Note: the PDK is modified. The flow below ran on IHP SG13G2 with a modified .lib file, in which the cells' delays, pin capacitances and power were randomly rescaled. The results are therefore not those of the original IHP SG13G2. The other PDK files (.lef, .gds, wire RC) are unchanged.

===== src/rtl/xgate_jtag_dbg_dr.sv =====
// xgate_jtag_dbg_dr - data-register stage of the XGATE JTAG TAP.
// It decodes the IR into the BYPASS, IDCODE and DBG_ACCESS data registers
// and muxes TDO between the IR shift path and the selected DR.
// An Update-DR of DBG_ACCESS issues one 16-bit read or write on the core
// debug bus through a req/ack handshake.
// Optional feature macro: XGATE_JTAG_TIMEOUT_EN. When it is defined, a
// request with no dbg_ack for TIMEOUT_CYC cycles is abandoned and the
// timeout status bit is set.
module xgate_jtag_dbg_dr #(
    parameter int                 IR_BITS    = 4,
    parameter logic [IR_BITS-1:0] IR_IDCODE  = 4'h1,
    parameter logic [IR_BITS-1:0] IR_DBG     = 4'h8,
    parameter logic [31:0]        IDCODE_VAL = 32'h1000_0A5F
`ifdef XGATE_JTAG_TIMEOUT_EN
    ,
    parameter int                 TIMEOUT_CYC = 255
`endif
) (
    input  logic               jtag_clk,
    input  logic               jtag_reset,
    input  logic [IR_BITS-1:0] ir_reg,
    input  logic               ir_so,
    input  logic               test_logic_rst,
    input  logic               shift_ir,
    input  logic               capture_dr,
    input  logic               shift_dr,
    input  logic               update_dr,
    input  logic               jtag_tdi,
    output logic               jtag_tdo,
    output logic               jtag_tdo_en,
    output logic               dbg_req,
    output logic               dbg_we,
    output logic [15:0]        dbg_addr,
    output logic [15:0]        dbg_wdata,
    input  logic               dbg_ack,
    input  logic [15:0]        dbg_rdata
);

    typedef enum logic [1:0] {
        IDLE = 2'd0,
        REQ  = 2'd1,
        DONE = 2'd2
    } state_e;

    state_e      state_q, state_d;
    logic        bypass_q, bypass_d;
    logic [31:0] idcode_q, idcode_d;
    logic [32:0] dbgDr_q, dbgDr_d;
    logic        we_q, we_d;
    logic [15:0] addr_q, addr_d;
    logic [15:0] wdata_q, wdata_d;
    logic [15:0] rdata_q, rdata_d;
    logic        overrun_q, overrun_d;
    logic        timeoutBit;
    logic        selIdcode;
    logic        selDbg;
    logic        busy;
    logic        drBit;

`ifdef XGATE_JTAG_TIMEOUT_EN
    localparam int CNT_W = ($clog2(TIMEOUT_CYC + 1) > 8) ? $clog2(TIMEOUT_CYC + 1) : 8;
    logic [CNT_W-1:0] tmoCnt_q, tmoCnt_d;
    logic             timeout_q, timeout_d;
    assign timeoutBit = timeout_q;
`else
    assign timeoutBit = 1'b0;
`endif

    assign selIdcode = (ir_reg == IR_IDCODE);
    assign selDbg    = (ir_reg == IR_DBG);
    assign busy      = (state_q != IDLE);

    assign dbg_req   = (state_q == REQ);
    assign dbg_we    = we_q;
    assign dbg_addr  = addr_q;
    assign dbg_wdata = wdata_q;

    // Pick bit 0 of whichever DR the current instruction selects
    always_comb begin
        drBit = bypass_q;
        if (selIdcode) begin
            drBit = idcode_q[0];
        end else if (selDbg) begin
            drBit = dbgDr_q[0];
        end
    end

    assign jtag_tdo    = shift_ir ? ir_so : (shift_dr ? drBit : 1'b1);
    assign jtag_tdo_en = shift_ir | shift_dr;

    // Next-state logic for the DR shift registers, the debug FSM and the status flags
    always_comb begin
        bypass_d  = bypass_q;
        idcode_d  = idcode_q;
        dbgDr_d   = dbgDr_q;
        state_d   = state_q;
        we_d      = we_q;
        addr_d    = addr_q;
        wdata_d   = wdata_q;
        rdata_d   = rdata_q;
        overrun_d = overrun_q;
`ifdef XGATE_JTAG_TIMEOUT_EN
        timeout_d = timeout_q;
        tmoCnt_d  = '0;
`endif

        if (test_logic_rst) begin
            bypass_d = 1'b0;
            idcode_d = '0;
            dbgDr_d  = '0;
        end else if (capture_dr) begin
            if (selIdcode) begin
                idcode_d = IDCODE_VAL;
            end else if (selDbg) begin
                dbgDr_d = {rdata_q, 14'd0, timeoutBit, overrun_q, busy};
            end else begin
                bypass_d = 1'b0;
            end
        end else if (shift_dr) begin
            if (selIdcode) begin
                idcode_d = {jtag_tdi, idcode_q[31:1]};
            end else if (selDbg) begin
                dbgDr_d = {jtag_tdi, dbgDr_q[32:1]};
            end else begin
                bypass_d = jtag_tdi;
            end
        end

        if (capture_dr && selDbg) begin
            overrun_d = 1'b0;
`ifdef XGATE_JTAG_TIMEOUT_EN
            timeout_d = 1'b0;
`endif
        end

        if (update_dr && selDbg && busy) begin
            overrun_d = 1'b1;
        end

        case (state_q)
            IDLE: begin
                if (update_dr && selDbg) begin
                    we_d    = dbgDr_q[0];
                    addr_d  = dbgDr_q[16:1];
                    wdata_d = dbgDr_q[32:17];
                    state_d = REQ;
                end
            end
            REQ: begin
                if (dbg_ack) begin
                    if (!we_q) begin
                        rdata_d = dbg_rdata;
                    end
                    state_d = DONE;
                end
`ifdef XGATE_JTAG_TIMEOUT_EN
                else if (tmoCnt_q == CNT_W'(TIMEOUT_CYC - 1)) begin
                    timeout_d = 1'b1;
                    state_d   = IDLE;
                end else begin
                    tmoCnt_d = tmoCnt_q + 1'b1;
                end
`endif
            end
            DONE: begin
                state_d = IDLE;
            end
            default: begin
                state_d = IDLE;
            end
        endcase

        if (test_logic_rst) begin
            state_d = IDLE;
`ifdef XGATE_JTAG_TIMEOUT_EN
            tmoCnt_d = '0;
`endif
        end
    end

    // State register with synchronous reset
    always_ff @(posedge jtag_clk) begin
        if (jtag_reset) begin
            state_q   <= IDLE;
            bypass_q  <= 1'b0;
            idcode_q  <= '0;
            dbgDr_q   <= '0;
            we_q      <= 1'b0;
            addr_q    <= '0;
            wdata_q   <= '0;
            rdata_q   <= '0;
            overrun_q <= 1'b0;
`ifdef XGATE_JTAG_TIMEOUT_EN
            timeout_q <= 1'b0;
            tmoCnt_q  <= '0;
`endif
        end else begin
            state_q   <= state_d;
            bypass_q  <= bypass_d;
            idcode_q  <= idcode_d;
            dbgDr_q   <= dbgDr_d;
            we_q      <= we_d;
            addr_q    <= addr_d;
            wdata_q   <= wdata_d;
            rdata_q   <= rdata_d;
            overrun_q <= overrun_d;
`ifdef XGATE_JTAG_TIMEOUT_EN
            timeout_q <= timeout_d;
            tmoCnt_q  <= tmoCnt_d;
`endif
        end
    end

endmodule


===== config.mk =====
export PLATFORM = ihp-sg13g2
export DESIGN_NAME = xgate_jtag_dbg_dr
export DESIGN_NICKNAME = d
export VERILOG_FILES = /design/src/rtl/xgate_jtag_dbg_dr.sv
export SDC_FILE = /design/constraint.sdc
export NUM_CORES = 1
export LEC_CHECK = 0
export ABC_AREA = 1
export BUFFER_PORTS_ARGS = -buffer_cell sg13g2_buf_2
export CORE_MARGIN = 20
export CORE_UTILIZATION = 31
export DETAILED_ROUTE_END_ITERATION = 10
export LIB_FILES = /design/modified/sg13g2_stdcell_typ_1p20V_25C.lib
export PLACE_DENSITY = 0.48
export SKIP_LAST_GASP = 1
export SLEW_MARGIN = 5
export SYNTH_ARGS = -nofsm -noshare
export SYNTH_HDL_FRONTEND = slang
export SYNTH_SLANG_ARGS = --single-unit

===== constraint.sdc =====
create_clock -name jtag_clk -period 1.7 [get_ports jtag_clk]
set_clock_uncertainty 0.05 [all_clocks]
set_input_delay 0.255 -clock jtag_clk [delete_from_list [all_inputs] [get_ports jtag_clk]]
set_output_delay 0.255 -clock jtag_clk [all_outputs]
set_load 0.01 [all_outputs]

===== ihp-sg13g2_excerpts/config.mk =====
# Some lines of ihp-sg13g2/config.mk
# The design's config.mk overrides what is set with ?=.
export DONT_USE_CELLS += \
sg13g2_lgcp_1 \
sg13g2_sighold \
sg13g2_slgcp_1 \
sg13g2_dfrbp_2
export IO_PLACER_V ?= Metal2
export IO_PLACER_H ?= Metal3
export CORE_MARGIN ?= 17.5
export PLACE_DENSITY ?= 0.65
export MIN_ROUTING_LAYER    ?= Metal2
export MAX_ROUTING_LAYER    ?= Metal5

===== ihp-sg13g2_excerpts/tech.lef =====
# Some lines of ihp-sg13g2/lef/sg13g2_tech.lef
LAYER Metal2
  TYPE ROUTING ;
  DIRECTION VERTICAL ;
  PITCH 0.48 ;
  WIDTH 0.20 ;
END Metal2
LAYER Metal3
  TYPE ROUTING ;
  DIRECTION HORIZONTAL ;
  PITCH 0.42 ;
  WIDTH 0.20 ;
END Metal3
LAYER Metal4
  TYPE ROUTING ;
  DIRECTION VERTICAL ;
  PITCH 0.48 ;
  WIDTH 0.20 ;
END Metal4
LAYER Metal5
  TYPE ROUTING ;
  DIRECTION HORIZONTAL ;
  PITCH 0.42 ;
  WIDTH 0.20 ;
END Metal5
# Some lines of ihp-sg13g2/lef/sg13g2_stdcell.lef
SITE CoreSite
  CLASS CORE ;
  SIZE 0.48 BY 3.78 ;
END CoreSite

===== ihp-sg13g2_excerpts/setRC.tcl =====
# Some lines of ihp-sg13g2/setRC.tcl
# kohm/um and pF/um, for estimates until the routed wires are extracted.
set_layer_rc -layer Metal2 -resistance 2.53519E-03 -capacitance 1.69121E-04
set_layer_rc -layer Metal3 -resistance 1.54329E-03 -capacitance 1.82832E-04
set_layer_rc -layer Metal4 -resistance 6.31424E-04 -capacitance 1.66454E-04
set_layer_rc -layer Metal5 -resistance 6.84051E-04 -capacitance 8.57431E-05
set_wire_rc -signal -resistance 2.07259E-03 -capacitance 1.73072E-04
set_wire_rc -clock -resistance 2.48603E-03 -capacitance 1.44812E-04

===== ihp-sg13g2_excerpts/modified/cells.lib =====
/* Modified .lib (not the original IHP SG13G2 values) */
/* An excerpt, not the whole library; the values are the modified ones that the flow read. Cells:
   for some kinds of gate, the type with the most total area after synthesis of run 1. It also
   covers part of the worst setup path after synthesis of run 1. Some of that path's arcs have their
   delay table, with only the index points near the path's slews and loads. The other tables are
   samples, cut to their first index points. Everything else is left out. */
/* /design/modified/sg13g2_stdcell_typ_1p20V_25C.lib (modified) */
library (sg13g2_stdcell_typ_1p20V_25C) {
  delay_model : table_lookup;
  capacitive_load_unit (1,pf);
  leakage_power_unit : "1pW";
  time_unit : "1ns";
  voltage_unit : "1V";
  nom_voltage : 1.2;
  power_lut_template (POWER_7x7ds1) {
    variable_1 : input_transition_time;
    variable_2 : total_output_net_capacitance;
  }
  lu_table_template (TIMING_DELAY_7x7ds1) {
    variable_1 : input_net_transition;
    variable_2 : total_output_net_capacitance;
  }
  power_lut_template (passive_POWER_7x1ds1) {
    variable_1 : input_transition_time;
  }
  cell (sg13g2_a21oi_1) {
    area : 9.072;
    cell_leakage_power : 163.702;
    pin (Y) {
      direction : "output";
      function : "!((A1*A2)+B1)";
      timing () {
        related_pin : "A1";
        timing_sense : negative_unate;
        timing_type : combinational;
        cell_rise (TIMING_DELAY_7x7ds1) {
          index_1 ("0.0186, 0.0966");
          index_2 ("0.001, 0.0234, 0.039");
          values ( \
            "0.0731799, 0.278777, 0.419228", \
            "0.113331, 0.329413, 0.470526" \
          );
        }
      }
    }
    pin (A1) {
      direction : "input";
      capacitance : 0.0022303;
      rise_capacitance : 0.00220958;
      fall_capacitance : 0.00225102;
    }
    pin (A2) {
      direction : "input";
      capacitance : 0.00225662;
      rise_capacitance : 0.00229091;
      fall_capacitance : 0.00222234;
    }
    pin (B1) {
      direction : "input";
      capacitance : 0.00212993;
      rise_capacitance : 0.00218211;
      fall_capacitance : 0.00207776;
    }
  }
  cell (sg13g2_and3_1) {
    area : 12.7008;
    cell_leakage_power : 115.863;
    pin (X) {
      direction : "output";
      function : "(A*B*C)";
      timing () {
        related_pin : "A";
        timing_sense : positive_unate;
        timing_type : combinational;
        cell_rise (TIMING_DELAY_7x7ds1) {
          index_1 ("0.0186, 0.0966, 0.174");
          index_2 ("0.001, 0.0234");
          values ( \
            "0.133952, 0.246607", \
            "0.181333, 0.294749", \
            "0.215825, 0.331528" \
          );
        }
      }
    }
    pin (A) {
      direction : "input";
      capacitance : 0.00213;
      rise_capacitance : 0.00212402;
      fall_capacitance : 0.00213598;
    }
    pin (B) {
      direction : "input";
      capacitance : 0.0021121;
      rise_capacitance : 0.00214749;
      fall_capacitance : 0.00207672;
    }
    pin (C) {
      direction : "input";
      capacitance : 0.00211888;
      rise_capacitance : 0.00216435;
      fall_capacitance : 0.00207341;
    }
  }
  cell (sg13g2_buf_16) {
    area : 45.36;
    pin (X) {
      direction : "output";
      function : "A";
      timing () {
        related_pin : "A";
        timing_sense : positive_unate;
        timing_type : combinational;
        cell_fall (TIMING_DELAY_7x7ds1) {
          index_1 ("0.0186, 0.0966, 0.174");
          index_2 ("0.001, 0.3744, 0.624");
          values ( \
            "0.109834, 0.225434, 0.287643", \
            "0.174273, 0.292125, 0.35418", \
            "0.217058, 0.338463, 0.400727" \
          );
        }
      }
    }
    pin (A) {
      direction : "input";
      capacitance : 0.0150039;
      rise_capacitance : 0.0152555;
      fall_capacitance : 0.0147523;
    }
  }
  cell (sg13g2_buf_8) {
    area : 23.5872;
    cell_leakage_power : 782.74;
    pin (X) {
      direction : "output";
      function : "A";
    }
    pin (A) {
      direction : "input";
      capacitance : 0.00753789;
      rise_capacitance : 0.00766379;
      fall_capacitance : 0.00741199;
    }
  }
  cell (sg13g2_dfrbpq_1) {
    area : 48.9888;
    cell_leakage_power : 382.887;
    pin (Q) {
      direction : "output";
      function : "IQ";
      timing () {
        related_pin : "CLK";
        timing_sense : non_unate;
        timing_type : rising_edge;
        cell_rise (TIMING_DELAY_7x7ds1) {
          index_1 ("0.0186, 0.0966");
          index_2 ("0.001, 0.0234, 0.039");
          values ( \
            "0.2204, 0.312394, 0.37347", \
            "0.273375, 0.36618, 0.427419" \
          );
        }
      }
    }
    pin (CLK) {
      direction : "input";
      capacitance : 0.00210496;
      rise_capacitance : 0.00225671;
      fall_capacitance : 0.00192791;
      internal_power () {
        rise_power (passive_POWER_7x1ds1) {
          index_1 ("0.0186, 0.0966");
          values ( \
            "0.0124829, 0.0120464" \
          );
        }
      }
    }
    pin (D) {
      direction : "input";
      capacitance : 0.00107891;
      rise_capacitance : 0.00107124;
      fall_capacitance : 0.00108659;
    }
    pin (RESET_B) {
      direction : "input";
      capacitance : 0.00386586;
      rise_capacitance : 0.00387341;
      fall_capacitance : 0.00385957;
    }
    ff (IQ,IQN) {
      clear : "RESET_B'";
      clocked_on : "CLK";
      next_state : "D";
    }
  }
  cell (sg13g2_inv_1) {
    area : 5.4432;
    cell_leakage_power : 81.2741;
    pin (Y) {
      direction : "output";
      function : "!(A)";
    }
    pin (A) {
      direction : "input";
      capacitance : 0.00192119;
      rise_capacitance : 0.00195586;
      fall_capacitance : 0.00188653;
    }
  }
  cell (sg13g2_inv_4) {
    area : 10.8864;
    pin (Y) {
      direction : "output";
      function : "!(A)";
      timing () {
        related_pin : "A";
        timing_sense : negative_unate;
        timing_type : combinational;
        cell_rise (TIMING_DELAY_7x7ds1) {
          index_1 ("0.0186, 0.0966");
          index_2 ("0.001, 0.0936");
          values ( \
            "0.0228927, 0.115641", \
            "0.0425604, 0.173749" \
          );
        }
      }
    }
    pin (A) {
      direction : "input";
      capacitance : 0.00751814;
      rise_capacitance : 0.00765294;
      fall_capacitance : 0.00738327;
    }
  }
  cell (sg13g2_nand2_1) {
    area : 7.2576;
    cell_leakage_power : 106.432;
    pin (Y) {
      direction : "output";
      function : "!(A*B)";
      internal_power () {
        related_pin : "B";
        rise_power (POWER_7x7ds1) {
          index_1 ("0.0186, 0.0966");
          index_2 ("0.001, 0.0234");
          values ( \
            "0.00214833, 0.00231082", \
            "0.00198032, 0.00216089" \
          );
        }
      }
    }
    pin (A) {
      direction : "input";
      capacitance : 0.00216445;
      rise_capacitance : 0.00219573;
      fall_capacitance : 0.00213317;
    }
    pin (B) {
      direction : "input";
      capacitance : 0.00223359;
      rise_capacitance : 0.00232202;
      fall_capacitance : 0.00214515;
    }
  }
  cell (sg13g2_nand2_2) {
    area : 10.8864;
    pin (Y) {
      direction : "output";
      function : "!(A*B)";
      timing () {
        related_pin : "A";
        timing_sense : negative_unate;
        timing_type : combinational;
        cell_fall (TIMING_DELAY_7x7ds1) {
          index_1 ("0.0186, 0.0966");
          index_2 ("0.001, 0.0468");
          values ( \
            "0.0313677, 0.14519", \
            "0.0549905, 0.19197" \
          );
        }
      }
    }
    pin (A) {
      direction : "input";
      capacitance : 0.00419372;
      rise_capacitance : 0.00426317;
      fall_capacitance : 0.00412427;
    }
    pin (B) {
      direction : "input";
      capacitance : 0.00428485;
      rise_capacitance : 0.00446423;
      fall_capacitance : 0.00410546;
    }
  }
  cell (sg13g2_nor2_1) {
    area : 7.2576;
    cell_leakage_power : 116.093;
    pin (Y) {
      direction : "output";
      function : "!(A+B)";
      internal_power () {
        related_pin : "B";
        rise_power (POWER_7x7ds1) {
          index_1 ("0.0186, 0.0966");
          index_2 ("0.001, 0.0234");
          values ( \
            "0.00264085, 0.00313479", \
            "0.00254223, 0.00283533" \
          );
        }
      }
    }
    pin (A) {
      direction : "input";
      capacitance : 0.00234132;
      rise_capacitance : 0.00231938;
      fall_capacitance : 0.00236327;
    }
    pin (B) {
      direction : "input";
      capacitance : 0.00224768;
      rise_capacitance : 0.00230443;
      fall_capacitance : 0.00219091;
    }
  }
  cell (sg13g2_nor2_2) {
    area : 10.8864;
    pin (Y) {
      direction : "output";
      function : "!(A+B)";
      timing () {
        related_pin : "A";
        timing_sense : negative_unate;
        timing_type : combinational;
        cell_rise (TIMING_DELAY_7x7ds1) {
          index_1 ("0.0186, 0.0966");
          index_2 ("0.001, 0.0234");
          values ( \
            "0.0575161, 0.155056", \
            "0.091583, 0.199871" \
          );
        }
      }
    }
    pin (A) {
      direction : "input";
      capacitance : 0.00446856;
      rise_capacitance : 0.00443335;
      fall_capacitance : 0.00450376;
    }
    pin (B) {
      direction : "input";
      capacitance : 0.00431533;
      rise_capacitance : 0.00442836;
      fall_capacitance : 0.00420228;
    }
  }
  cell (sg13g2_o21ai_1) {
    area : 9.072;
    cell_leakage_power : 149.435;
    pin (Y) {
      direction : "output";
      function : "!((A1+A2)*B1)";
      timing () {
        related_pin : "A1";
        timing_sense : negative_unate;
        timing_type : combinational;
        cell_rise (TIMING_DELAY_7x7ds1) {
          index_1 ("0.0186, 0.0966, 0.174");
          index_2 ("0.001, 0.0234, 0.039");
          values ( \
            "0.125662, 0.420419, 0.62225", \
            "0.179255, 0.48134, 0.683703", \
            "0.214102, 0.533478, 0.736582" \
          );
        }
      }
    }
    pin (A1) {
      direction : "input";
      capacitance : 0.00286582;
      rise_capacitance : 0.00294455;
      fall_capacitance : 0.00278708;
    }
    pin (A2) {
      direction : "input";
      capacitance : 0.00283951;
      rise_capacitance : 0.00299841;
      fall_capacitance : 0.00268061;
    }
    pin (B1) {
      direction : "input";
      capacitance : 0.00272819;
      rise_capacitance : 0.00280468;
      fall_capacitance : 0.00265169;
    }
  }
  cell (sg13g2_tiehi) {
    area : 7.2576;
    cell_leakage_power : 84.7765;
    pin (L_HI) {
      direction : "output";
      function : "1";
    }
  }
}

Results with the modified .lib:
Word level (Yosys, flattened, before mapping)
Cells that the tools add are included.

Add/subtract/negate cells: 0. Multipliers: 0. Div/mod/pow operators: 0. $lt $le $gt $ge: 0. Equal/unequal tests: 5. Shifts and indexed selects: 0. Multiplexer cells: 25. Bitwise logic cells: 4. Reduce and logical (&&, ||, !) cells: 14.

Operators with widths (count): $mux 33 (6); $mux 32 (4); $mux 1 (12); $reduce_and 3->1 (3); $reduce_and 2->1 (3); $reduce_bool 2->1 (3); $eq 4x1->1 const B (1); $eq 4x4->1 const B (1); $mux 2 (2); $pmux 2 s2 (1); $logic_and 1x1->1 (3); $not 1->1 (3); $eq 2x1->1 const B (1); $logic_not 2->1 (1); $ne 2x1->1 const B (1); $ne 2x2->1 const B (1); $reduce_or 2->1 (1); $or 1x1->1 (1).

Register bits after elaboration: 118. Bits in latches: 0. RAM bits: 0. Bits in read-only memories: 0. Input bits: 30. Output and inout port bits: 36. Logic and storage cells: 57. Memories: 0.

Longest topological paths before layout
Gate-level depths: netlist of run 1.

Word-level depth: 5. Depth in mapped cells: 10. Depth with buffers taken out: 8.

Worst setup path after synthesis of run 1
OpenSTA, ideal clock, no wires.

Kind: input port to flip-flop. Start point: input port ir_reg[0]. End point: register addr_q[0], in the netlist dbg_addr[0]. Setup time: 175 ps. Arrival time: 1175 ps. Data required time: 1475 ps. Path slack: 300 ps. Stages: 10. Buffers on the path: 3. Cells stage by stage: inv_4 > nand2_2 > nor2_2 > buf_8 > nand3_1 > buf_8 > buf_16 > nand2b_2 > inv_2 > nor2_2.

Longest elaborated chain between the ends: 3.

Ends and longest elaborated chain: start: declaration (RTL line 21) `input logic [IR_BITS-1:0] ir_reg,`; $eq 4x4->1 (RTL line 70) `assign selDbg = (ir_reg == IR_DBG);`; $logic_and 1x1->1 (RTL line 142) `if (update_dr && selDbg) begin`; $reduce_and 2->1 (no line); end signal: assignment (RTL line 203) `addr_q <= addr_d;`; end: declaration (RTL line 50) `logic [15:0] addr_q, addr_d;`.

No other way between the ends. A chain may end at the register's enable or synchronous reset.

Worst setup path after layout of run 1
Start point: register state_q[0]. End point: output port dbg_req.

Longest elaborated chain between the ends: 1.

Ends and longest elaborated chain: start: declaration (RTL line 45) `state_e state_q, state_d;`; start signal: assignment (RTL line 198) `state_q <= state_d;`; $eq 2x1->1 (RTL line 73) `assign dbg_req = (state_q == REQ);`; end: declaration (RTL line 31) `output logic dbg_req,`.

No other way between the ends.

Cells and area after synthesis of run 1, for the excerpt's cell types
Cells by type: dfrbpq_1 (count 118, total area 5780.7 µm²); nand2_1 (count 210, total area 1524.1 µm²); nor2_1 (count 67, total area 486.3 µm²); a21oi_1 (count 49, total area 444.5 µm²); buf_8 (count 16, total area 377.4 µm²); nor2_2 (count 31, total area 337.5 µm²); inv_1 (count 48, total area 261.3 µm²); o21ai_1 (count 17, total area 154.2 µm²); buf_16 (count 3, total area 136.1 µm²); nand2_2 (count 5, total area 54.4 µm²); inv_4 (count 2, total area 21.8 µm²); and3_1 (count 1, total area 12.7 µm²); tiehi (count 1, total area 7.3 µm²); other types (12) (count 210, total area 2108.3 µm²); total (count 778, total area 11706.5 µm²).

Slew, load and delay along the worst setup path after synthesis of run 1
OpenSTA, ideal clock, no wires.

Kind: input port to flip-flop. Arrival at the input port: 0.2550 ns.

Arcs: inv_4 (arc A -> Y, edges fall -> rise, input slew 0.0000 ns, output load 0.0066 pF, cell delay 0.0232 ns); nand2_2 (arc A -> Y, edges rise -> fall, input slew 0.0153 ns, output load 0.0045 pF, cell delay 0.0390 ns); nor2_2 (arc A -> Y, edges fall -> rise, input slew 0.0291 ns, output load 0.0077 pF, cell delay 0.0915 ns); buf_8 (arc A -> X, edges rise -> rise, input slew 0.0746 ns, output load 0.0245 pF, cell delay 0.1606 ns); nand3_1 (arc A -> Y, edges rise -> fall, input slew 0.0491 ns, output load 0.0074 pF, cell delay 0.1064 ns); buf_8 (arc A -> X, edges fall -> fall, input slew 0.1020 ns, output load 0.0530 pF, cell delay 0.2098 ns); buf_16 (arc A -> X, edges fall -> fall, input slew 0.0655 ns, output load 0.0414 pF, cell delay 0.1612 ns); nand2b_2 (arc B -> Y, edges fall -> rise, input slew 0.0439 ns, output load 0.0039 pF, cell delay 0.0349 ns); inv_2 (arc A -> Y, edges rise -> fall, input slew 0.0319 ns, output load 0.0045 pF, cell delay 0.0339 ns); nor2_2 (arc A -> Y, edges fall -> rise, input slew 0.0214 ns, output load 0.0011 pF, cell delay 0.0591 ns).

Arrival time: 1.1747 ns. Data required time: 1.4748 ns. Path slack: 0.3001 ns.

Results with the modified .lib:
==> metrics.yaml, run 1 <==
layout-drive-gt1-share_pct: 25.7
synth-main-ff-cell: "dfrbpq_1"
cpMaxStageDelayCell: "dfrbpq_1"
finalMaxSlewViolations: 0
areaGrowthSynthToFinish_pct: 32.6
ff2ff_setup_slack_ps: 50
clk_path_buf_depth: 3
cp.buffers_inverters: 2
min_period_ps: 1810
hold_path_class: "in2reg"
die_width_um: 234
wl_metal2_um: 11300
io_buffers: 65
coreArea_um2: 36700
synth_area_um2: 11700
grt_max_degree: 17
die-area_um2: 54900
yosysWarnings: 1
fin_util_pct: 42.4
pin_count: 66
vias: 5164
setup_viol: 2
drt_iter0_drc: 137
ys_ff_latch: 118
mostFrequentLayoutCells: "209 x nand2_1, 118 x tiehi, 117 x dfrbpq_1"
cp_num_cells: 3
required_ps: 1390
r2r_cells: 8
r2r_start: "state_q[1]"
wl_um: 21100
final_common_cell: "nand2_1"
overflow: 0
nets: 1106
endpoint_kind: "output port"
via_per_inst: 4.76
cp_common_cell: "buf_8"
fillCellCount: 2327
fin_ws_ps: -114
power_leakage_nw: 1980
path_class: "reg2out"
h-tree-depth: 5
yosysSeqAreaShare_pct: 49.4
clkLatencyLatePin_ps: 670
rsz0062_at_grt: "true"
max_freq_ghz: 0.551
numCtsBuffers: 49
cts-root-buf: "buf_8"
fin_crit_sh_pct: 107
drtPass1Iterations: 4
synth.area.top_cells: "dfrbpq_1 49%, nand2_1 13%, nor2_1 4.2%"
ant_nets: 0
grt_pass1_vias: 5528
drc_errors: 0
tightest_slew_ps: 404
cp_max_fo: 2
maxSlewHeadroom_pct: 83.9
dr.max_layer_used: "Metal4"
stdcell_area_um2: 15500
endpoint: "dbg_req"
slowest_delay_ps: 260
worstPathArrival_ps: 1510
place_congestion: 0.493
cts_tree: "done"
status: "complete, but fails checks"
wl_metal4_um: 41
antenna_found_initial: 0
synth_cell_type_count: 25
netlist_instances: 778
grt_pass1_wl_um: 33900
wl_metal3_um: 9720
cts.sinks: 118
n_tap_cell: 0
cp-start-kind: "flop"
grtUsageTotal_pct: 5.33
wl_per_cell_um: 19.4
yosysTopAreaCell: "dfrbpq_1"
ir_drop_mv: 6.30
drv_cap: 0
place_area_um2: 13500
dp_hpwl_um: 15700
violations: "fanout limit, setup timing"
power.total_mw: 7.92
synth_top_cell_area_share_pct: 49.4
r2r_end: "dbg_we"
rows: 50
crit_chain: "nor2b_2 -> buf_8 -> buf_8"
die_h_um: 234
p_per_area_nw_per_um2: 510
hold_viol: 0
cp_top_family: "buffers and inverters"
path_clk_slew_ps: 40
avgSynthCellArea_um2: 15.0
start_util_pct: 31.9
drv_fanout: 1
startpoint: "state_q[0]"
antennaDiodeCount: 0
## state kept, by name, summed over array words and instances, names as in the netlist
name	flops
dbgDr_q	33
idcode_q	32
dbg_addr	16
dbg_wdata	16
rdata_q	16
state_q	2
bypass_q	1
dbg_we	1
overrun_q	1
## kinds of logic after synthesis
family,Yosys count,synth area share (%)
AO/OA/AOI/OAI,66,5.11
AND/OR/NAND/NOR,455,33.4
flip-flops,118,49.4
other,1,0.0620
buffers and inverters,138,12.0
## layout make-up
type	instances	area [um^2]	area share (%)
clock buffer	59	1590	10.3
timing repair buffer	186	2220	14.3
inverter	82	537	3.46
multi-input combinational	521	4530	29.2
tie	118	856	5.52
sequential	118	5780	37.3
## synthesized netlist by cell type (2+ instances only)
master	instances
o21ai_1	17
buf_16	3
nand4_1	33
buf_1	14
inv_4	2
nand2b_2	29
nor3_1	10
nor2_2	31
dfrbpq_1	118
nor2_1	67
buf_4	10
nand2b_1	39
inv_2	31
buf_2	13
nand3_1	22
buf_8	16
nand2_1	210
a21oi_1	49
nor2b_1	7
nand2_2	5
inv_1	48
## per-layer routing
layer,GRT usage [%],vias up
Metal1,-,3003
Metal2,12.4,2147
Metal3,9.22,14
Metal4,0,0
Metal5,0,-
## repair_timing
| item | CTS | global route |
|---|---|---|
| endpoints found under the hold margin | 21 | 0 |
| setup buffers | 3 | 0 |
| hold buffers | 20 | 0 |
| setup endpoints to repair | 11 | 45 |
| resized for setup | 9 | 7 |
| pin swaps | 1 | 1 |
## report_power, final
part | internal (mW) | switching (mW)
logic | 0.147 | 0.164
registers | 4.27 | 0.00680
clock network | 2.36 | 0.968
## tightest hold or removal path, delay by kind of cell
| kind | cells | cell delay (ps) |
|---|---|---|
| AND/OR/NAND/NOR | 5 | 300 |
| buffers and inverters | 2 | 210 |
## worst min path at each step
stage                            start           end  slack [ps]  cells past startpoint
after floorplan            rdata_q[15]   rdata_q[15]         330                      2
after global placement    idcode_q[23]  idcode_q[23]         350                      2
after detailed placement  idcode_q[14]  idcode_q[14]         360                      2
after CTS                     shift_dr      bypass_q         100                      7
after global routing          shift_dr      bypass_q         110                      7
final                       capture_dr      bypass_q         100                      7
## metrics by stage
| stage | hold slack, ps | setup TNS [ps] | cells | worst slack (ps) |
|---|---|---|---|---|
| 2_1_floorplan | 329 | 0 | 895 | 300 |
| 3_3_place_gp | 355 | -984 | 1002 | -67.0 |
| 3_5_place_dp | 360 | -2190 | 1003 | -199 |
| 4_1_cts | 102 | -392 | 1084 | -121 |
| 5_1_grt | 113 | -883 | 1084 | -215 |
| 6_report | 102 | -124 | 1084 | -114 |
No activity file was read; power rests on OpenSTA's default activity.
==> run 2, diff against run 1 <==
--- a/config.mk
+++ b/config.mk
@@ -8,10 +8,10 @@
 export ABC_AREA = 1
 export BUFFER_PORTS_ARGS = -buffer_cell sg13g2_buf_2
 export CORE_MARGIN = 20
-export CORE_UTILIZATION = 31
+export CORE_UTILIZATION = 59
 export DETAILED_ROUTE_END_ITERATION = 10
 export LIB_FILES = /design/modified/sg13g2_stdcell_typ_1p20V_25C.lib
-export PLACE_DENSITY = 0.48
+export PLACE_DENSITY = 0.82
 export SKIP_LAST_GASP = 1
 export SLEW_MARGIN = 5
 export SYNTH_ARGS = -nofsm -noshare
==> constraint.sdc (replaced) <==
create_clock -name jtag_clk -period 1.7 [get_ports jtag_clk]
set_clock_uncertainty 0.05 [all_clocks]
set_input_delay 0.17 -clock jtag_clk [delete_from_list [all_inputs] [get_ports jtag_clk]]
set_output_delay 0.17 -clock jtag_clk [all_outputs]
set_load 0.01 [all_outputs]
Results with the modified .lib:
==> metrics.yaml, run 2 (synthesis gave the netlist of run 1 again) <==
drv_cap: 0  # unchanged
endpoint_kind: "output port"
drc_errors: 0  # unchanged
die_width_um: 181  # -23%
grt_pass1_vias: 5669  # +2.6%
dr.max_layer_used: "Metal5"
place_ws_ps: -142  # +56.6 ps
die_h_um: 181  # -23%
antennaDiodeCount: 0  # unchanged
ir_drop_mv: 7.23  # +15%
largest_reg_flops: 33  # unchanged
grtUsageTotal_pct: 9.07  # +3.7 points
seq_area_um2: 5780  # about the same
nets: 1100  # -0.54%
regMostFlops: "dbgDr_q"
cts-root-buf: "buf_8"
place_congestion: 0.519  # +5.2%
power_leakage_nw: 465  # -76%
power_frac_seq_pct: 54.1  # about the same
pin_count: 66  # unchanged
p_int_mw: 6.76  # -0.26%
numCtsBuffers: 49  # unchanged
antenna_found_initial: 0  # unchanged
maxSlewHeadroom_pct: 89.3  # +5.4 points
fillCellCount: 782  # -66%
tightest_slew_ps: 269  # -135 ps
worstPathArrival_ps: 1410  # -100 ps
swShare_pct: 14.5  # +0.15 points
clk_path_buf_depth: 3  # unchanged
io_buffers: 65  # unchanged
rsz0062_at_grt: "true"
hold_path_class: "in2reg"
dp_cells: 993  # -1.0%
start_util_pct: 61.2  # +29 points
cp-start-kind: "flop"
fin_crit_sh_pct: 95.8  # -11 points
p_sw_mw: 1.15  # +0.97%
hold_viol: 0  # unchanged
drt_iter0_drc: 351  # +160%
fin_util_pct: 79.1  # +37 points
vias: 5522  # +6.9%
wl_metal3_um: 9300  # -4.3%
finalMaxSlewViolations: 0  # unchanged
fin_ws_ps: 70.6  # +185 ps
drtPass1Iterations: 4  # unchanged
violations: "fanout limit"
p_clk_share_pct: 42.2  # about the same
mostFrequentLayoutCells: "209 x nand2_1, 118 x dfrbpq_1, 118 x tiehi"
die-area_um2: 32700  # -40%
wl_um: 21500  # +1.8%
required_ps: 1480  # +90 ps
layout-drive-gt1-share_pct: 23.3  # -2.5 points
grt_pass1_wl_um: 35100  # +3.6%
path_class: "reg2out"
rows: 36  # -28%
reg_top3: "dbgDr_q x33, idcode_q x32"
max_freq_ghz: 0.614  # +11%
areaGrowthSynthToFinish_pct: 29.4
via_per_inst: 5.12  # +7.5%
cts_tree: "done"
p_per_area_nw_per_um2: 523  # +2.4%
combPwrFrac_pct: 3.8  # about the same
wl_metal4_um: 758  # +1700%
drv_fanout: 1  # unchanged
final_common_cell: "nand2_1"
h-tree-depth: 5  # unchanged
cp_max_fo: 3  # +1
overflow: 0  # unchanged
path_clk_slew_ps: 40  # about the same
wl_per_cell_um: 19.9  # +2.4%
min_period_ps: 1630  # -185 ps
cts.sinks: 118  # unchanged
status: "complete, but fails checks"
dp_hpwl_um: 14500  # -7.5%
coreArea_um2: 19100  # -48%
ant_nets: 0  # unchanged
grt_max_degree: 17  # unchanged
final_cells: 1078  # -0.55%
n_tap_cell: 0  # unchanged
multi_input_area_um2: 4530  # about the same
clkLatencyLatePin_ps: 670  # about the same
wl_metal2_um: 11400  # +0.43%
setup_viol: 0  # -2
[run 2: critical path: stages (launching register included)]
cell      delay (ps)
dfrbpq_1         260
inv_4             50
nand3_1           90
nand3_1           60
nand2b_1          80
nand2_2           50
inv_4             40
buf_8            120
[run 2: stage by stage]
step / setup TNS [ps] / cell area [um^2] / hold WS [ps] / total power [mW]
2_1_floorplan: 0 / 12600 / 261 / 4.52
3_3_place_gp: 0 / 13100 / 358 / 4.58
3_5_place_dp: -1470 / 13100 / 365 / 4.59
4_1_cts: 0 / 15100 / 21.6 / 7.92
5_1_grt: -50.4 / 15100 / 54.7 / 8.13
6_report: 0 / 15100 / 37.4 / 7.91
[run 2: final cells by class]
class	count	share of cell area, %
Tie cell	118	5.66
Clock buffer	59	10.5
Sequential cell	118	38.2
Timing Repair Buffer	180	12.2
Inverter	82	3.56
Multi-Input combinational cell	521	29.9
[run 2: power by group through the flow]
stage / Sequential [mW] / Combinational (mW) / Clock [mW]
after floorplan: 4.34 / 0.181 / 0
after global placement: 4.33 / 0.249 / 0
after detailed placement: 4.33 / 0.254 / 0
after CTS: 4.28 / 0.285 / 3.35
after global routing: 4.28 / 0.336 / 3.52
final: 4.28 / 0.299 / 3.34
[run 2: worst paths after layout]
check | startpoint | end | slack [ps] | cells after the start
worst min register to register | rdata_q[1] | rdata_q[1] | 380 | 2
worst max-delay path | dbgDr_q[0] | jtag_tdo | 70 | 7
worst min-delay path | ir_reg[0] | bypass_q | 40 | 6
worst max register to register | state_q[1] | dbg_wdata[15] | 120 | 6
[run 2: metal layers]
metal / vias to the layer above / global-route usage [%]
Metal1: 2985 / -
Metal2: 2394 / 23.2
Metal3: 141 / 14.0
Metal4: 2 / 0.109
Metal5: - / 0
[run 2: repair_timing]
action / in CTS / in global routing
resized for setup: 2 / 9
cloned: 0 / 0
setup buffers: 2 / 2
hold endpoints to repair: 26 / 0
pin swaps: 0 / 1
hold buffers: 23 / 0
setup endpoints to repair: 2 / 33
==> run 3, diff against run 2 <==
==> constraint.sdc (replaced) <==
create_clock -name jtag_clk -period 1.7 [get_ports jtag_clk]
set_clock_uncertainty 0.05 [all_clocks]
set_input_delay 0.085 -clock jtag_clk [delete_from_list [all_inputs] [get_ports jtag_clk]]
set_output_delay 0.085 -clock jtag_clk [all_outputs]
set_load 0.01 [all_outputs]
Results with the modified .lib:
==> metrics.yaml, run 3 (synthesis gave the netlist of run 1 again) <==
swShare_pct: 14.6  # +0.034 points
wl_per_cell_um: 19.9  # +0.11%
rsz0062_at_grt: "true"
power_leakage_nw: 464  # -0.31%
grt_max_degree: 17  # unchanged
areaGrowthSynthToFinish_pct: 29.4  # about the same
vias: 5457  # -1.2%
io_buffers: 65  # unchanged
path_clk_slew_ps: 40  # about the same
dp_hpwl_um: 14800  # +1.8%
cts-root-buf: "buf_8"
grt_pass1_wl_um: 34800  # -0.84%
hold_viol: 0  # unchanged
fin_ws_ps: -8.52  # -79.1 ps
die_h_um: 181  # unchanged
coreArea_um2: 19100  # unchanged
grtUsageTotal_pct: 9.05  # -0.021 points
combPwrFrac_pct: 3.7  # about the same
grt_pass1_vias: 5611  # -1.0%
fin_crit_sh_pct: 101  # +4.7 points
max_freq_ghz: 0.585  # -4.6%
crit_chain: "nor2b_2 -> buf_8 -> buf_2"
rows: 36  # unchanged
ir_drop_mv: 8.33  # +15%
slowest_delay_ps: 260  # about the same
drtPass1Iterations: 4  # unchanged
regMostFlops: "dbgDr_q"
antenna_found_initial: 0  # unchanged
h-tree-depth: 5  # unchanged
min_period_ps: 1710  # +79.1 ps
numCtsBuffers: 49  # unchanged
pin_count: 66  # unchanged
endpoint_kind: "output port"
cpMaxStageDelayCell: "nor2b_2"
fillCellCount: 771  # -1.4%
p_sw_mw: 1.15  # +0.20%
tightest_slew_ps: 336  # +66.9 ps
n_tap_cell: 0  # unchanged
die-area_um2: 32700  # unchanged
p_int_mw: 6.76  # about the same
drt_iter0_drc: 228  # -35%
cp-start-kind: "flop"
clk_path_buf_depth: 3  # unchanged
maxSlewHeadroom_pct: 86.6  # -2.7 points
setup_viol: 1  # +1
largest_reg_flops: 33  # unchanged
die_width_um: 181  # unchanged
nets: 1111  # +1.0%
cts_tree: "done"
mostFrequentLayoutCells: "210 x nand2_1, 118 x dfrbpq_1, 118 x tiehi"
power_frac_seq_pct: 54.1  # about the same
drv_fanout: 1  # unchanged
p_per_area_nw_per_um2: 522  # about the same
antennaDiodeCount: 0  # unchanged
finalMaxSlewViolations: 0  # unchanged
drc_errors: 0  # unchanged
final_common_cell: "nand2_1"
layout-drive-gt1-share_pct: 23.0  # -0.24 points
start_util_pct: 61.2  # unchanged
path_class: "reg2out"
drv_cap: 0  # unchanged
holdWs_ps: 62.4  # +25.0 ps
status: "complete, but fails checks"
overflow: 0  # unchanged
violations: "fanout limit, setup timing"
worstPathArrival_ps: 1570  # +160 ps
stdcell_area_um2: 15100  # about the same
cp_max_fo: 6  # +3
p_clk_share_pct: 42.2  # about the same
via_per_inst: 5.01  # -2.2%
ant_nets: 0  # unchanged
fin_util_pct: 79.2  # about the same
cts.sinks: 118  # unchanged
place_area_um2: 13100  # -0.29%
clkLatencyLatePin_ps: 670  # about the same
wl_um: 21700  # +1.1%
hold_path_class: "in2reg"
reg_top3: "dbgDr_q x33, idcode_q x32"
required_ps: 1560  # +80 ps
place_congestion: 0.522  # +0.75%
-- run 3: path summary, 6_finish.rpt --
path              slack (ps)             to   startpoint  cells past startpoint
setup / recovery          -9        dbg_req   state_q[0]                      3
hold / removal            60  dbg_wdata[13]    ir_reg[2]                      9
setup reg to reg          20    dbg_addr[2]   state_q[1]                      7
hold reg to reg          370    rdata_q[15]  rdata_q[15]                      2
-- run 3: per-layer routing --
metal | track usage [%] | wire, um | up-vias
Metal3 | 13.9 | 9260 | 121
Metal5 | 0 | 0 | -
Metal2 | 23.2 | 11800 | 2325
Metal1 | - | - | 3011
Metal4 | 0.232 | 683 | 0
-- run 3: layout make-up --
class	instances	area, um^2	share of cell area (%)
Sequential cell	118	5780	38.2
Multi-Input combinational cell	521	4520	29.8
Timing Repair Buffer	191	1870	12.3
Clock buffer	59	1590	10.5
Tie cell	118	856	5.65
Inverter	82	528	3.49
-- run 3: critical path, delay by kind of cell (launching register included) --
kind / cells / cell delay [ps]
buffers and inverters: 2 / 390
DFF: 1 / 250
and+or+nand+nor: 1 / 260
-- run 3: through the flow --
| step | TNS (ps) | worst slack (ps) | cells | total power, mW |
|---|---|---|---|---|
| 2_1_floorplan | 0 | 341 | 895 | 4.52 |
| 3_3_place_gp | 0 | 82.4 | 1000 | 4.58 |
| 3_5_place_dp | -541 | -60.7 | 1003 | 4.58 |
| 4_1_cts | -58.6 | -58.6 | 1089 | 7.92 |
| 5_1_grt | -308 | -113 | 1089 | 8.11 |
| 6_report | -8.52 | -8.52 | 1089 | 7.91 |
-- run 3: power groups by stage --
stage                     sequential, mW  combinational (mW)  clock (mW)
after global placement              4.33               0.242           0
after detailed placement            4.33               0.248           0
after global routing                4.28               0.328        3.50
after floorplan                     4.34               0.181           0
final                               4.28               0.293        3.34
after CTS                           4.28               0.284        3.35
-- run 3: repair_timing --
action | in CTS | in global routing
gates resized for setup | 5 | 11
setup buffers | 0 | 1
endpoints found under the setup margin | 27 | 61
hold endpoints to repair | 38 | 0
hold buffers | 27 | 0
